[src/rtl/crg_pkg.sv]
// rtl/crg_pkg.sv - shared constants, state type and DRP address helper for the MMCM reconfiguration sequencer
package crg_pkg;

  localparam logic [6:0]  ADDR_BASE [3] = '{7'h08, 7'h0A, 7'h0C};
  localparam logic [15:0] KEEP      [2] = '{16'hF000, 16'hF3FF};

  localparam logic [1:0] ERR_NONE     = 2'b00;
  localparam logic [1:0] ERR_ILLEGAL  = 2'b01;
  localparam logic [1:0] ERR_DRP_TO   = 2'b10;
  localparam logic [1:0] ERR_LOCK_TO  = 2'b11;

  typedef enum logic [3:0] {
    S_INIT_RST,
    S_IDLE,
    S_RST_HOLD,
    S_RD,
    S_RD_WAIT,
    S_WR,
    S_WR_WAIT,
    S_RELEASE,
    S_LOCK_WAIT
  } state_e;

  // r selects ClkReg1 (0) or ClkReg2 (1) of the chosen output.
  function automatic logic [6:0] drp_addr_of(input logic [1:0] sel, input logic r);
    logic [6:0] base;
    case (sel)
      2'd1:    base = ADDR_BASE[1];
      2'd2:    base = ADDR_BASE[2];
      default: base = ADDR_BASE[0];
    endcase
    return base + {6'd0, r};
  endfunction

endpackage

[src/rtl/mmcm_div_calc.sv]
// rtl/mmcm_div_calc.sv - divide value to MMCM ClkReg1/ClkReg2 field encoder
module mmcm_div_calc (
  input  logic [7:0]  divide_i,
  output logic [15:0] reg1_o,
  output logic [15:0] reg2_o
);

  logic       div_one;
  logic [5:0] hi;
  logic [5:0] lo;

  // Divide-by-1 is encoded as 1/1 with the no-count bit set in ClkReg2.
  always_comb begin
    div_one = (divide_i == 8'd1);
    hi      = div_one ? 6'd1 : divide_i[6:1];
    lo      = div_one ? 6'd1 : 6'(divide_i - {1'b0, divide_i[7:1]});
    reg1_o  = {4'h0, hi, lo};
    reg2_o  = {4'h0, div_one, divide_i[0], 10'h000};
  end

endmodule

[src/rtl/mmcm_drp_ctrl.sv]
// rtl/mmcm_drp_ctrl.sv - MMCM reset owner and DRP read-modify-write sequencer for output divide changes
module mmcm_drp_ctrl #(
  parameter int RST_HOLD     = 4,
  parameter int DRP_TIMEOUT  = 64,
  parameter int LOCK_TIMEOUT = 65536
) (
  input  logic        clk_in0,
  input  logic        reset_n,
  input  logic        cfg_valid,
  output logic        cfg_ready,
  input  logic [1:0]  cfg_sel,
  input  logic [7:0]  cfg_divide,
  output logic [6:0]  drp_addr,
  output logic        drp_en,
  output logic        drp_we,
  output logic [15:0] drp_di,
  input  logic [15:0] drp_do,
  input  logic        drp_rdy,
  output logic        mmcm_rst,
  input  logic        mmcm_locked,
  output logic        busy,
  output logic        done,
  output logic        err,
  output logic [1:0]  err_code,
  output logic        clk_ok
);
  import crg_pkg::*;

  localparam int MAX_LIM = (LOCK_TIMEOUT > DRP_TIMEOUT)
                         ? ((LOCK_TIMEOUT > RST_HOLD) ? LOCK_TIMEOUT : RST_HOLD)
                         : ((DRP_TIMEOUT > RST_HOLD) ? DRP_TIMEOUT : RST_HOLD);
  localparam int CNT_W = $clog2(MAX_LIM) + 1;
  localparam logic [CNT_W-1:0] HOLD_LAST = CNT_W'(RST_HOLD - 1);
  localparam logic [CNT_W-1:0] DRP_LAST  = CNT_W'(DRP_TIMEOUT - 1);
  localparam logic [CNT_W-1:0] LOCK_LAST = CNT_W'(LOCK_TIMEOUT - 1);

  state_e           state_q, state_d;
  logic [CNT_W-1:0] cnt_q, cnt_d;
  logic [1:0]       sel_q, sel_d;
  logic [7:0]       div_q, div_d;
  logic             r_q, r_d;
  logic             init_q, init_d;
  logic             mmcm_rst_q, mmcm_rst_d;
  logic             drp_en_q, drp_en_d;
  logic             drp_we_q, drp_we_d;
  logic [6:0]       drp_addr_q, drp_addr_d;
  logic [15:0]      drp_di_q, drp_di_d;
  logic             done_q, done_d;
  logic             err_q, err_d;
  logic [1:0]       err_code_q, err_code_d;
  logic             busy_q, busy_d;
  logic             ready_q, ready_d;

  logic [15:0]      reg1_new, reg2_new, merged;
  logic             req_legal;

  mmcm_div_calc u_div_calc (
    .divide_i (div_q),
    .reg1_o   (reg1_new),
    .reg2_o   (reg2_new)
  );

  assign req_legal = (cfg_sel != 2'd3) && (cfg_divide != 8'd0) && (cfg_divide <= 8'd126);
  assign merged    = r_q ? ((drp_do & KEEP[1]) | reg2_new) : ((drp_do & KEEP[0]) | reg1_new);

  always_comb begin
    state_d    = state_q;
    cnt_d      = cnt_q + 1'b1;
    sel_d      = sel_q;
    div_d      = div_q;
    r_d        = r_q;
    init_d     = init_q;
    mmcm_rst_d = mmcm_rst_q;
    drp_en_d   = 1'b0;
    drp_we_d   = 1'b0;
    drp_addr_d = drp_addr_q;
    drp_di_d   = drp_di_q;
    done_d     = 1'b0;
    err_d      = 1'b0;
    err_code_d = err_code_q;
    case (state_q)
      S_INIT_RST: if (cnt_q == HOLD_LAST) begin
        state_d    = S_RELEASE;
        mmcm_rst_d = 1'b0;
      end
      S_IDLE: if (cfg_valid && ready_q) begin
        if (!req_legal) begin
          err_d      = 1'b1;
          err_code_d = ERR_ILLEGAL;
        end else begin
          sel_d      = cfg_sel;
          div_d      = cfg_divide;
          r_d        = 1'b0;
          mmcm_rst_d = 1'b1;
          state_d    = S_RST_HOLD;
        end
      end
      S_RST_HOLD: if (cnt_q == HOLD_LAST) begin
        state_d    = S_RD;
        drp_en_d   = 1'b1;
        drp_addr_d = drp_addr_of(sel_q, r_q);
      end
      S_RD: state_d = S_RD_WAIT;
      S_RD_WAIT: begin
        if (drp_rdy) begin
          state_d  = S_WR;
          drp_en_d = 1'b1;
          drp_we_d = 1'b1;
          drp_di_d = merged;
        end else if (cnt_q == DRP_LAST) begin
          state_d    = S_IDLE;
          mmcm_rst_d = 1'b0;
          err_d      = 1'b1;
          err_code_d = ERR_DRP_TO;
        end
      end
      S_WR: state_d = S_WR_WAIT;
      S_WR_WAIT: begin
        if (drp_rdy) begin
          if (!r_q) begin
            r_d        = 1'b1;
            state_d    = S_RD;
            drp_en_d   = 1'b1;
            drp_addr_d = drp_addr_of(sel_q, 1'b1);
          end else begin
            state_d    = S_RELEASE;
            mmcm_rst_d = 1'b0;
          end
        end else if (cnt_q == DRP_LAST) begin
          state_d    = S_IDLE;
          mmcm_rst_d = 1'b0;
          err_d      = 1'b1;
          err_code_d = ERR_DRP_TO;
        end
      end
      S_RELEASE: begin
        state_d    = S_LOCK_WAIT;
        mmcm_rst_d = 1'b0;
      end
      S_LOCK_WAIT: begin
        // The power-up lock is not a reconfiguration, so it never reports done.
        if (mmcm_locked) begin
          state_d = S_IDLE;
          done_d  = ~init_q;
          init_d  = 1'b0;
        end else if (cnt_q == LOCK_LAST) begin
          state_d    = S_IDLE;
          init_d     = 1'b0;
          err_d      = 1'b1;
          err_code_d = ERR_LOCK_TO;
        end
      end
      default: state_d = S_INIT_RST;
    endcase
    if ((state_d != state_q) || (state_d == S_IDLE)) begin
      cnt_d = '0;
    end
    busy_d  = (state_d != S_IDLE);
    ready_d = (state_d == S_IDLE);
  end

  always_ff @(posedge clk_in0 or negedge reset_n) begin
    if (!reset_n) begin
      state_q    <= S_INIT_RST;
      cnt_q      <= '0;
      sel_q      <= 2'd0;
      div_q      <= 8'd0;
      r_q        <= 1'b0;
      init_q     <= 1'b1;
      mmcm_rst_q <= 1'b1;
      drp_en_q   <= 1'b0;
      drp_we_q   <= 1'b0;
      drp_addr_q <= 7'd0;
      drp_di_q   <= 16'd0;
      done_q     <= 1'b0;
      err_q      <= 1'b0;
      err_code_q <= ERR_NONE;
      busy_q     <= 1'b1;
      ready_q    <= 1'b0;
    end else begin
      state_q    <= state_d;
      cnt_q      <= cnt_d;
      sel_q      <= sel_d;
      div_q      <= div_d;
      r_q        <= r_d;
      init_q     <= init_d;
      mmcm_rst_q <= mmcm_rst_d;
      drp_en_q   <= drp_en_d;
      drp_we_q   <= drp_we_d;
      drp_addr_q <= drp_addr_d;
      drp_di_q   <= drp_di_d;
      done_q     <= done_d;
      err_q      <= err_d;
      err_code_q <= err_code_d;
      busy_q     <= busy_d;
      ready_q    <= ready_d;
    end
  end

  assign cfg_ready = ready_q;
  assign drp_addr  = drp_addr_q;
  assign drp_en    = drp_en_q;
  assign drp_we    = drp_we_q;
  assign drp_di    = drp_di_q;
  assign mmcm_rst  = mmcm_rst_q;
  assign busy      = busy_q;
  assign done      = done_q;
  assign err       = err_q;
  assign err_code  = err_code_q;
  assign clk_ok    = mmcm_locked & ~busy_q;

endmodule
[config.mk]
export PLATFORM = ihp-sg13g2
export DESIGN_NAME = mmcm_drp_ctrl
export DESIGN_NICKNAME = d
export VERILOG_FILES = /design/src/rtl/crg_pkg.sv /design/src/rtl/mmcm_div_calc.sv /design/src/rtl/mmcm_drp_ctrl.sv
export SDC_FILE = /design/constraint.sdc
export NUM_CORES = 1
export LEC_CHECK = 0
export BUFFER_PORTS_ARGS = -buffer_cell sg13g2_buf_2
export CAP_MARGIN = 20
export CORE_MARGIN = 30
export CORE_UTILIZATION = 35
export CTS_BUF_LIST = sg13g2_buf_16
export DETAILED_ROUTE_END_ITERATION = 16
export PLACE_DENSITY = 0.63
export SLEW_MARGIN = 20
export SYNTH_ARGS = -nofsm -noshare
export SYNTH_HDL_FRONTEND = slang
export SYNTH_SLANG_ARGS = --single-unit
[constraint.sdc]
create_clock -name clk_in0 -period 2.57 [get_ports clk_in0]
set_input_delay 0.1285 -clock clk_in0 [delete_from_list [all_inputs] [get_ports clk_in0]]
set_output_delay 0.1285 -clock clk_in0 [all_outputs]
set_load 0.02 [all_outputs]
Word level (Yosys, flattened, before mapping)
Index checks and enable logic that the tools add are counted.

word-level totals
  output and inout bits = 33
  word-level logic and storage cells = 137
  flip-flop bits (word level) = 65
  input port bits = 31

cells by class
  reduce and logical (&&, ||, !) cells = 19
  bitwise operators = 5
  $add $sub $neg = 4
  mux-type cells = 61
  equality and inequality tests = 31
  order comparisons = 1

operator list
  operator               number
  $mux 7                 8
  $mux 4                 9
  $pmux 4 s9             1
  $or 16x12->16          2
  $mux 1                 25
  $ne 2x2->1 const B     12
  $add 17x1->17 const B  1
  $eq 17x16->1 const B   1
  $eq 17x2->1 const B    1
  $eq 17x6->1 const B    1
  $mux 17                1
  $eq 4x3->1 const B     4
  $mux 16                1
  $pmux 7 s2             1
  $mux 2                 6
  $mux 6                 2
  $eq 4x1->1 const B     2
  $eq 4x2->1 const B     2
  $eq 8x1->1 const B     1
  $le 8x7->1 const B     1
  $reduce_and 4->1       2
  $reduce_bool 8->1      1
  $add 7x1->7            1
  $add 7x1->7 const B    1
  27 further kinds       34

Depth between registers and ports, before layout
Gate-level depths: netlist (run 1).

  depth after elaboration = 9
  gate-level depth with buffers = 8
  gate-level depth less buffers = 5

Cells and area by module
Synthesis (run 1) repeated with hierarchy kept, for this count alone.

second synthesis, totals
  cells, all modules = 361
  area, all modules = 6056.4 um2

modules (own cells, without submodules)
  module         instances  cells an instance  sequential area each (um2)  area each (um2)
  mmcm_drp_ctrl  1          319                3037.3                      5671.7
  mmcm_div_calc  1          42                 0.0                         384.7

Worst setup path after synthesis (run 1)
Ideal clock, no wire load.

  path type = flip-flop to flip-flop
  from = reg cnt_q[0]
  to = reg err_code_q[0] (netlist: err_code[0])
  data required time = 2448 ps
  cell stages (with the launch flop) = 6
  setup slack = 1233 ps
  setup time = 122 ps
  clock period less this slack = 1337 ps
  data arrival time = 1215 ps
  path buffers = 0
  path through = dfrbpq_1 nand4_1 nor4_2 a21o_2 and4_1 mux2_1

on the way
  longest elaborated chain between the ends = 3
  elaborated cells between the ends (all ways) = 5
  those cells by class = eq/ne: 4; reduce/logical: 1

RTL lines
  element                                                    line                                                              text
  from (decl)                                                mmcm_drp_ctrl.sv:38                                               logic [CNT_W-1:0] cnt_q, cnt_d;
  from (signal assigned)                                     mmcm_drp_ctrl.sv:182                                              cnt_q <= cnt_d;
  $eq 17x16->1 or $eq 17x6->1 (tied branches)                mmcm_drp_ctrl.sv:146, mmcm_drp_ctrl.sv:110, mmcm_drp_ctrl.sv:129
  $ne 2x2->1 (no source line) or $ne 2x1->1 (tied branches)  -
  $reduce_and 7->1 (no source line) *                        -
  to (signal assigned)                                       mmcm_drp_ctrl.sv:194                                              err_code_q <= err_code_d;
  to (decl)                                                  mmcm_drp_ctrl.sv:50                                               logic [1:0] err_code_q, err_code_d;

Every way passes the cells marked *; elsewhere a longest branch is shown, timed or not.
A chain may end at the register's enable or synchronous reset.

Final worst setup path (run 1)
  from = reg cnt_q[0]
  to = reg cnt_q[2]

on the way
  longest elaborated chain between the ends = 7
  elaborated cells between the ends (all ways) = 16
  those cells by class = add/sub: 1; eq/ne: 5; mux: 9; reduce/logical: 1

RTL lines
  element                                      line                                                              text
  $eq 17x16->1 or $eq 17x6->1 (tied branches)  mmcm_drp_ctrl.sv:146, mmcm_drp_ctrl.sv:110, mmcm_drp_ctrl.sv:129
  $mux 4 (on tied branches)                    mmcm_drp_ctrl.sv:146, mmcm_drp_ctrl.sv:110, mmcm_drp_ctrl.sv:129
  $mux 4 (on tied branches)                    mmcm_drp_ctrl.sv:142, mmcm_drp_ctrl.sv:105, mmcm_drp_ctrl.sv:119
  $pmux 4 s9                                   mmcm_drp_ctrl.sv:81                                               case (state_q)
  $ne 4x4->1 or $eq 4x1->1 (tied branches)     mmcm_drp_ctrl.sv:155                                              if ((state_d != state_q) || (state_d == S_IDLE)) begin
  $logic_or 1x1->1                             mmcm_drp_ctrl.sv:155
  $mux 17 *                                    mmcm_drp_ctrl.sv:155
  net cnt_d[2]                                 mmcm_drp_ctrl.sv:38

Mark *: on every way through the listed nets, which the timed path passes. The rest lies on a longest branch.

==> results of run 1 <==
[metrics by stage]
stage | area (sq um) | hold slack, ns | util (%) | cells | setup slack [ns]
global placement | 6334 | 0.2665 | 39.77 | 384 | 0.9348
CTS | 7116 | 0.1019 | 44.68 | 403 | 0.9357
finish | 7116 | 0.1171 | 44.68 | 403 | 0.9478
floorplan | 5752 | 0.2240 | - | 317 | 1.233
detailed placement | 6334 | 0.2685 | 39.77 | 384 | 0.8825
global route | 7116 | 0.1053 | 44.68 | 403 | 0.7754
[final timing paths]
kind / depth (start not counted) / slack, ns / endpoint
min reg2reg: 1 / 0.27 / div_q[7]
max reg2reg: 7 / 0.95 / cnt_q[2]
min: 2 / 0.12 / drp_di[14]
max in group asynchronous: 3 / 1.84 / drp_di[2]
max: 7 / 0.95 / cnt_q[2]
min in group asynchronous: 1 / 0.16 / cnt_q[15]
[layout make-up]
cell class	instances	area [sq um]
clock buffers	17	771.1
clock inverters	2	10.89
fillers	954	8811
inverters	9	48.99
multi-input cells	227	2518
flip-flops and latches	62	3037
tie cells	3	21.77
repair buffers	83	707.6
[sequential cells by signal (all words and copies together), names as in the netlist]
signal	count
drp_en	1
err_code	2
busy	1
cfg_ready	1
cnt_q	17
r_q	1
sel_q	2
done	1
div_q	8
err	1
init_q	1
drp_we	1
drp_addr	4
drp_di	16
state_q	4
mmcm_rst	1
[power breakdown]
part | switching, mW | internal, mW
logic | 0.494 | 0.378
registers | 0.127 | 1.68
clock network | 0.348 | 0.954
total | 0.969 | 3.01
[worst max-delay path, delay by kind of cell (launching register included)]
kind	cells	cell delay, ns
flip-flops	1	0.23
AND/OR/NAND/NOR	4	0.74
AO/OA/AOI/OAI	1	0.13
buffers and inverters	2	0.39
[placed cells by master, fill, tap and decap left out]
cell type / n
nor2_1: 17
and3_1: 4
a21o_2: 1
nand2_1: 22
and4_1: 7
nand2b_1: 9
nor4_2: 4
nand4_1: 7
nor4_1: 7
o21ai_1: 18
xnor2_1: 9
and2_1: 11
mux2_1: 24
xor2_1: 12
nor3_2: 1
inv_1: 11
nand3_1: 12
buf_1: 25
nor2b_1: 7
buf_2: 58
a21oi_1: 13
dfrbpq_1: 62
a221oi_1: 2
buf_16: 17
or2_1: 6
a21o_1: 6
tielo: 3
a22oi_1: 4
nor3_1: 21
or4_1: 3
[kinds of logic after synthesis]
group | share of synthesized area (%)
buf+inv | 3.036
other cells | 0.1265
mux | 7.590
xor+xnor | 5.313
flops | 52.94
simple gates | 23.25
compound gates | 7.746
[layer usage]
metal | up-vias | GRT usage [%] | share of wire (%)
Metal4 | 2 | 0.1978 | 1.9
Metal5 | - | 0 | 0.13
Metal2 | 1153 | 10.87 | 54
Metal1 | 1333 | - | -
Metal3 | 32 | 6.933 | 44
==> results by group, run 1 <==
Clock network
  • Post-CTS setup buffer count: 0
  • CTS tree: done
  • Root Driver: buf_16
  • Clock buffer depth: 2
  • Post-CTS Resized: 0
  • Worst-Skew Late Latency: about 0.21 ns
  • CTS buffer count: 17
  • CTS Hold Bufs: 0
  • H-tree depth: 4
  • Clk slew on worst S/H paths: ~0.02 ns
  • Clock sinks: 62

Floorplanning
  • DIE WIDTH: roughly 190 um
  • Rows: 33
  • Core Footprint: 15930 sq um
  • IO Count: 64
  • Die height: between 150 and 200 um
  • Die area: 35360 sq um
  • Tap Cells: 0
  • Initial Util: a little over a third

Global route
  • Initial antenna violation count: 0
  • Largest net degree at the start of global routing: 17
  • Gr usage total: 4.387%
  • Vias in the first global route: approximately 2800
  • First-pass GRT wire length: roughly 18 mm
  • Total gr overflow: 0

Place
  • GPL Wtd Cong: between 0.5 and 0.6
  • Port Buffers: 58
  • Detailed placer's ending HPWL: 8.797 mm

Drt
  • Routed via count: 2520
  • DRT Metal2 WL: just over 6 mm
  • Drt pass-1 iters: 4
  • Metal4 Wirelength: 212 um
  • Final ANT Viol Nets: 0
  • DRC Markers: 0
  • WL Metal3: just under 5 mm
  • DRT Wirelength: about 11 mm
  • DR WL/cell: about 28 um
  • Vias per cell: 6.253
  • Initial DRC count: approximately 150

Critical path
  • CP arrival: roughly 1.7 ns
  • CP Capture Type: flip-flop
  • Crit path top cell by count: buf_1
  • CP peak stage delay: around 0.34 ns
  • Worst path required time: about 2.7 ns
  • Critical path cell sequence: nand4_1 > nor4_1 > a22oi_1 > nand3_1 > buf_1 > buf_1 > nor3_1
  • CP startpoint: cnt_q[0]
  • Critical path type: flip-flop to flip-flop
  • Crit Path Max Fanout: 8
  • Slowest-stage cell, CP: nand4_1
  • Worst setup SP type: flip-flop
  • Reg-to-reg startpoint: cnt_q[0]

Timing
  • Setup TNS: 0 ns
  • Unrepaired setup endpoints after global routing: false
  • Worst Max-Slew Pin Slew: around 0.35 ns
  • Max-fanout violation count: 1
  • Slew headroom: between 80% and 90%
  • Final setup violation count: 0
  • Fin. Hold Viols: 0
  • Final Max Slew Viols: 0
  • F_max: 616.5 MHz
  • Final Skew: 0.004448 ns
  • Tmin final: roughly 1.6 ns
  • Period utilization: a little over three fifths

Worst hold path
  • Hold path startpoint: drp_do[14]
  • HP Class: input pin to flip-flop

Job
  • Max-cap violations: 0

Synthesis
  • Syn avg cell area: about 18 sq um
  • YS warnings: 1
  • Yosys cell types: 29
  • Top post-synthesis cells by count: dfrbpq_1 (62), mux2_1 (24), nand2_1 (22)
  • Top cell type by total area after synthesis: dfrbpq_1
  • Netlist Area Pre-Place: 5737 sq um
  • Largest cells by area after synthesis: dfrbpq_1 (53%), mux2_1 (7.6%), nor3_1 (3.3%), xor2_1 (3.0%), o21ai_1 (2.8%)
  • Synth Flop Type: dfrbpq_1
  • Top-area cell type share of the netlist area: between 50% and 60%
  • Sequential area share after synthesis: around 53%
  • Top-count cell post-synth: dfrbpq_1
  • Register bit total from synthesis: 62
  • Gate Count Post-Synth: 315

Layout
  • N_diodes: 0
  • NumNets Final: 434
  • Share of layout cells above drive strength 1: ~20%
  • Area grow syn2layout: 24.04%

Outcome
  • Status: finished with violations
  • Violated checks: fanout limit

Power and ir drop
  • Total Power: 3.978 mW
  • Peak VDD IR: 0.008515 V
  • LEAKAGE: about 600 nW
  • Pwr dens: around 560 nW/um^2
Note: power is estimated with default switching activity, not from simulation.
==> run 2: changes to the inputs <==
--- a/config.mk
+++ b/config.mk
@@ -11,7 +11,7 @@
 export CORE_UTILIZATION = 35
 export CTS_BUF_LIST = sg13g2_buf_16
 export DETAILED_ROUTE_END_ITERATION = 16
-export PLACE_DENSITY = 0.63
+export PLACE_DENSITY = 0.65
 export SLEW_MARGIN = 20
 export SYNTH_ARGS = -nofsm -noshare
 export SYNTH_HDL_FRONTEND = slang
==> constraint.sdc (replaced) <==
create_clock -name clk_in0 -period 1.3 [get_ports clk_in0]
set_input_delay 0.065 -clock clk_in0 [delete_from_list [all_inputs] [get_ports clk_in0]]
set_output_delay 0.065 -clock clk_in0 [all_outputs]
set_load 0.02 [all_outputs]
==> run 2 against run 1 <==
Effect of this change: the flow still finishes with violations (fanout limit); first-iteration DRC count down 25%; critical path depth unchanged; non-clock buffer count up 44; via count up 3.0%; cell count up 11%; power up 100%; flip-flop and latch count unchanged; fmax up 31%; sequential power up 97%; clock power up 98%; count of clock-buffer cells in the layout unchanged; critical endpoint is now err_code[0]; largest cell class unchanged; largest power group unchanged; highest routed layer is now Metal4.
==> results by group, run 2 (synthesis gave the netlist of run 1 again) <==
Outcome
  • Status: finished with violations
  • Violated checks: fanout limit

Power and ir drop
  • Pwr dens: between 1000 and 1500 nW/um^2
  • Total Power: between 8 and 9 mW
  • LEAKAGE: ~580 nW
  • Peak VDD IR: approximately 0.011 V

Drt
  • Drt pass-1 iters: 4
  • Initial DRC count: between 100 and 150
  • Routed via count: 2596
  • DRC Markers: 0
  • Vias per cell: approximately 5.8
  • Final ANT Viol Nets: 0
  • DRT Wirelength: approximately 11 mm
  • DR WL/cell: 25.65 um

Clock network
  • CTS tree: done
  • CTS buffer count: 17
  • Worst-Skew Late Latency: approximately 0.21 ns
  • Root Driver: buf_16
  • Clock buffer depth: 2
  • Clock sinks: between 60 and 70
  • Clk slew on worst S/H paths: 0.02 ns
  • H-tree depth: 4

Timing
  • Max-fanout violation count: 1
  • Final setup violation count: 0
  • F_max: 804.7 MHz
  • Period utilization: a little over nine tenths
  • Worst Max-Slew Pin Slew: 0.2728 ns
  • Hold_ws: 0.05037 ns
  • Slew headroom: roughly 89%
  • Unrepaired setup endpoints after global routing: true
  • Final Max Slew Viols: 0
  • Fin. Hold Viols: 0
  • Final Skew: 0.004021 ns
  • Final worst slack: ~0.057 ns
  • Tmin final: approximately 1.2 ns

Global route
  • Gr usage total: between 4 and 5%
  • Initial antenna violation count: 0
  • Vias in the first global route: between 2000 and 3000
  • First-pass GRT wire length: around 18 mm
  • Total gr overflow: 0
  • Largest net degree at the start of global routing: 17

Place
  • GPL Wtd Cong: about 0.53
  • Worst slack, placed: roughly 0.016 ns
  • Cell Area, Placed: between 6000 and 7000 sq um
  • Detailed placer's ending HPWL: approximately 9.0 mm
  • Port Buffers: 58

Floorplanning
  • Rows: 33
  • Core Footprint: between 15000 and 20000 sq um
  • Die height: roughly 190 um
  • DIE WIDTH: 188.0 um
  • Tap Cells: 0
  • Die area: 35360 sq um
  • Initial Util: between 30% and 40%
  • IO Count: 64

Job
  • Max-cap violations: 0

Worst hold path
  • HP Class: input pin to flip-flop
  • Hold path startpoint: drp_do[14]

Critical path
  • Critical path type: flip-flop to flip-flop
  • CP startpoint: cnt_q[13]
  • Worst setup SP type: flip-flop
  • CP arrival: roughly 1.3 ns
  • Crit Path Max Fanout: 7
  • CP Capture Type: flip-flop
  • Worst path required time: ~1.4 ns
  • Reg-to-reg startpoint: cnt_q[13]

Layout
  • NumNets Final: between 400 and 500
  • Fillers: roughly 900
  • Design Area, Final: 7562 sq um
  • Share of layout cells above drive strength 1: 24.83%
  • Most frequent cells in the layout: buf_2 (71), dfrbpq_1 (56), buf_1 (50)
  • Area grow syn2layout: 31.82%
  • Commonest non-fill, non-tap cell in the layout: buf_2
  • Reg with most FFs: cnt_q
  • Max reg flops: 17
  • N_diodes: 0
## run 2: cell count changes in the layout (fill, tap and decap cells not counted), sizes merged
cell	change
buf	+44
## run 2: worst max-delay path, cell delays in order, from the launching register on
cell and delay, ns:
dfrbpq_1 0.19, nor4_2 0.16, nand3_1 0.11, buf_4 0.11, o21ai_1 0.12, buf_2 0.12
and4_1 0.15, mux2_1 0.16
## run 2: report_power, final
part	switching, mW	internal, mW
registers	0.228	3.32
logic	1.03	0.934
clock network	0.681	1.89
## run 2: area by class of cell
| class | instances | area (sq um) | share of cell area [%] |
|---|---|---|---|
| Multi-Input combinational cell | 227 | 2549 | 33.71 |
| Inverter | 9 | 48.99 | 0.6478 |
| Tie cell | 3 | 21.77 | 0.2879 |
| Clock inverter | 2 | 10.89 | 0.1440 |
| Timing Repair Buffer | 127 | 1112 | 14.71 |
| Clock buffer | 17 | 771.1 | 10.20 |
| Sequential cell | 62 | 3048 | 40.31 |
## run 2: repair_timing
action                                  CTS  global route
pin swaps                                 1            13
setup buffers                             0             7
gates cloned                              0             0
hold buffers                              0             0
resized for setup                         0            19
endpoints found under the setup margin    2            37
## run 2: final timing paths
kind                          endpoint  slack [ns]  cells after the start
setup / recovery           err_code[0]        0.06                      7
hold / removal              drp_di[14]        0.05                      2
setup reg to reg           err_code[0]        0.06                      7
hold reg to reg               div_q[7]        0.27                      1
max in group asynchronous  drp_addr[3]        0.79                      3
min in group asynchronous    cnt_q[14]        0.06                      1
## run 2: routing by layer
metal	up-vias	track usage [%]	routed length [um]	share of wire (%)
Metal1	1427	-	-	-
Metal2	1153	11.09	6567	57
Metal3	16	6.818	4819	42
Metal4	0	0	78	0.68
Metal5	-	0	0	0
## run 2: stage by stage
step | util (%) | instances | setup TNS (ns)
floorplan | - | 317 | 0
global placement | 41.76 | 421 | 0
detailed placement | 41.76 | 421 | 0
CTS | 46.67 | 440 | 0
global route | 47.48 | 447 | -0.06530
finish | 47.48 | 447 | 0
==> run 3: changes to the inputs <==
--- a/config.mk
+++ b/config.mk
@@ -5,6 +5,7 @@
 export SDC_FILE = /design/constraint.sdc
 export NUM_CORES = 1
 export LEC_CHECK = 0
+export ABC_AREA = 1
 export BUFFER_PORTS_ARGS = -buffer_cell sg13g2_buf_2
 export CAP_MARGIN = 20
 export CORE_MARGIN = 30
==> run 3 against run 2 <==
Effect of this change: the run ends with fanout limit, setup timing unresolved; routed wire length up 6.5%; design area rose by 4.9%; synthesized cell count grew 7.9%; critical path depth increased by 7; flip-flop and latch count stayed put; combinational power up 13%; count of clock-buffer cells in the layout unchanged; largest power group unchanged.
==> results by group, run 3 <==
Outcome
  • Status: finished with violations
  • Violated checks: fanout limit, setup timing

Global route
  • Total gr overflow: 0
  • Vias in the first global route: between 2000 and 3000
  • Largest net degree at the start of global routing: 17
  • GR Metal2 Demand/Resource: 11.50%
  • GRT Max-Usage Layer: Metal2
  • Metal3 GRT Util: a little under 8%
  • Metal4 Track Usage GR: 0%
  • Initial antenna violation count: 0
  • First-pass GRT wire length: 18.34 mm
  • Gr usage total: around 4.7%

Drt
  • WL Metal3: ~5.3 mm
  • DRT Wirelength: between 10 and 15 mm
  • Metal4 Wirelength: between 200 and 250 um
  • Drt pass-1 iters: 4
  • DRC Markers: 0
  • Routed via count: 2906
  • DR WL/cell: 22.21 um
  • Vias per cell: between 5 and 6
  • Initial DRC count: 57
  • Final ANT Viol Nets: 0
  • DRT Metal2 WL: 6.661 mm

Layout
  • Reg with most FFs: cnt_q
  • Most frequent cells in the layout: buf_1 (112), buf_2 (71), inv_1 (61)
  • Fillers: ~890
  • Max reg flops: 17
  • Area grow syn2layout: 43.69%
  • Final Non-Filler Cells: 550
  • N_diodes: 0
  • NumNets Final: between 500 and 600
  • Post-Route Utilization: about half
  • Share of layout cells above drive strength 1: between 20% and 30%
  • Commonest non-fill, non-tap cell in the layout: buf_1

Power and ir drop
  • Peak VDD IR: between 0.015 and 0.02 V
  • LEAKAGE: about 540 nW
  • Pwr dens: about 1100 nW/um^2

Synthesis
  • Sequential area share after synthesis: 54.99%
  • Gate Count Post-Synth: 340
  • Top post-synthesis cells by count: dfrbpq_1 (62), inv_1 (48), nand2_1 (43)
  • Top-area cell type share of the netlist area: between 50 and 60%
  • Synth Flop Type: dfrbpq_1
  • Netlist Area Pre-Place: 5523 sq um
  • Register bit total from synthesis: 62
  • Top cell type by total area after synthesis: dfrbpq_1
  • Syn avg cell area: about 16 sq um
  • Largest cells by area after synthesis: dfrbpq_1 (55%), nand2_1 (5.7%), inv_1 (4.7%), nor2b_1 (3.9%), o21ai_1 (3.8%)
  • Top-count cell post-synth: dfrbpq_1
  • Yosys cell types: 29
  • YS warnings: 1

Place
  • Port Buffers: 58
  • Placed cells: 496
  • GPL Wtd Cong: 0.5374
  • Detailed placer's ending HPWL: about 9.4 mm

Job
  • Max-cap violations: 0

Critical path
  • Crit path top cell by count: nor3_2
  • Critical path cell sequence: nor4_2 > nand2_1 > nor3_2 > nand2_2 > nor3_2 > a21oi_2 > o21ai_1 > nor2_1 > nor3_2 > nand2_1 > nor2_2 > nand2_2 > buf_8 > nor2b_1
  • CP Capture Type: flip-flop
  • Critical path type: flip-flop to flip-flop
  • CP peak stage delay: ~0.19 ns
  • Worst setup SP type: flip-flop
  • CP arrival: approximately 1.8 ns
  • Crit Path Max Fanout: 7
  • Worst path required time: 1.38 ns
  • Slowest-stage cell, CP: dfrbpq_1

Clock network
  • Root Driver: buf_16
  • Clock buffer depth: 2
  • Clock sinks: 62
  • H-tree depth: 4
  • Worst-Skew Late Latency: between 0.2 and 0.25 ns
  • CTS Hold Bufs: 0
  • Clk slew on worst S/H paths: 0.02 ns
  • CTS buffer count: 17
  • CTS tree: done

Timing
  • Final worst slack: -0.3887 ns
  • Worst Max-Slew Pin Slew: around 0.25 ns
  • Tmin final: around 1.7 ns
  • Period utilization: 129.9%
  • F_max: 592.2 MHz
  • Unrepaired setup endpoints after global routing: true
  • Final setup violation count: 30
  • Fin. Hold Viols: 0
  • Final Skew: about 0.0086 ns
  • Max-fanout violation count: 1
  • Final Max Slew Viols: 0
  • Slew headroom: between 90% and 100%

Floorplanning
  • DIE WIDTH: approximately 190 um
  • Core Footprint: about 16000 sq um
  • Rows: 33
  • IO Count: between 60 and 70
  • Initial Util: roughly 35%
  • Die area: between 30000 and 40000 sq um
  • Tap Cells: 0
  • Die height: between 150 and 200 um

Worst hold path
  • HP Class: input pin to flip-flop
==> run 3: cell count changes in the layout (fill, tap and decap cells not counted), moves of 6 or more <==
cell / previous run / this run
nor2b_1: 6 / 23
nor3_1: 20 / 6
and4_1: 7 / 0
buf_1: 50 / 112
or2_1: 6 / 0
nand2_1: 22 / 37
inv_1: 11 / 61
nor2_1: 16 / 25
nand2_2: 0 / 9
xor2_1: 12 / 4
mux2_1: 24 / 11
and2_1: 11 / 1
==> run 3: through the flow <==
stage / setup slack, ns / TNS (ns) / hold WS (ns) / area, sq um / total power, mW
finish: -0.3887 / -8.129 / 0.04190 / 7936 / 8.347
global route: -0.5261 / -11.76 / 0.03178 / 7936 / 8.735
CTS: -0.3437 / -7.483 / 0.03700 / 7787 / 8.331
detailed placement: -0.4093 / -8.593 / 0.2645 / 6793 / 5.606
global placement: -0.3631 / -7.537 / 0.2535 / 6793 / 5.576
floorplan: -0.5885 / -12.32 / 0.1620 / 5539 / 4.685
==> run 3: timing repair <==
| action | 4_1_cts | 5_1_grt |
|---|---|---|
| gates resized for setup | 10 | 25 |
| endpoints found under the setup margin | 32 | 44 |
| gates cloned | 0 | 0 |
| pin swaps | 0 | 10 |
| setup buffers | 15 | 14 |
==> run 3: where the power goes <==
| group | switching, mW | internal (mW) |
|---|---|---|
| Clock | 0.736 | 1.92 |
| Sequential | 0.186 | 3.30 |
| Combinational | 1.21 | 0.994 |
| Total | 2.13 | 6.21 |
==> run 3: critical path: cells and delay by family (launching register included) <==
kind	cells	cell delay, ns
compound gates	2	0.13
buf+inv	1	0.11
flops	1	0.19
simple gates	11	1.12
==> run 3: path summary, 6_finish.rpt <==
check / depth (start not counted) / from / slack (ns) / to
max: 14 / cnt_q[13] / -0.39 / cnt_q[1]
min: 2 / drp_do[14] / 0.04 / drp_di[14]
max reg2reg: 14 / cnt_q[13] / -0.39 / cnt_q[1]
min reg2reg: 2 / init_q / 0.28 / done
max in group asynchronous: 3 / reset_n / 0.81 / cnt_q[14]
min in group asynchronous: 2 / reset_n / 0.17 / drp_di[4]
==> run 3: per-layer routing <==
layer	share of wire [%]	up-vias
Metal4	2.0	0
Metal2	55	1296
Metal1	-	1567
Metal5	0	-
Metal3	43	43
==> run 3: logic make-up after synthesis <==
logic type,count (synthesis),share of synthesized area (%)
simple gates,144,22.60
flops,62,54.99
buf+inv,59,6.538
mux,11,3.614
compound gates,51,8.967
xor+xnor,12,3.154
other cells,1,0.1314
==> run 3: area by class of cell <==
type / instances / area, sq um / area share, %
Clock buffer: 17 / 771.1 / 9.717
Clock inverter: 15 / 81.65 / 1.029
Inverter: 49 / 279.4 / 3.521
Multi-Input combinational cell: 218 / 2215 / 27.91
Sequential cell: 62 / 3048 / 38.41
Tie cell: 3 / 21.77 / 0.2743
Timing Repair Buffer: 186 / 1519 / 19.14
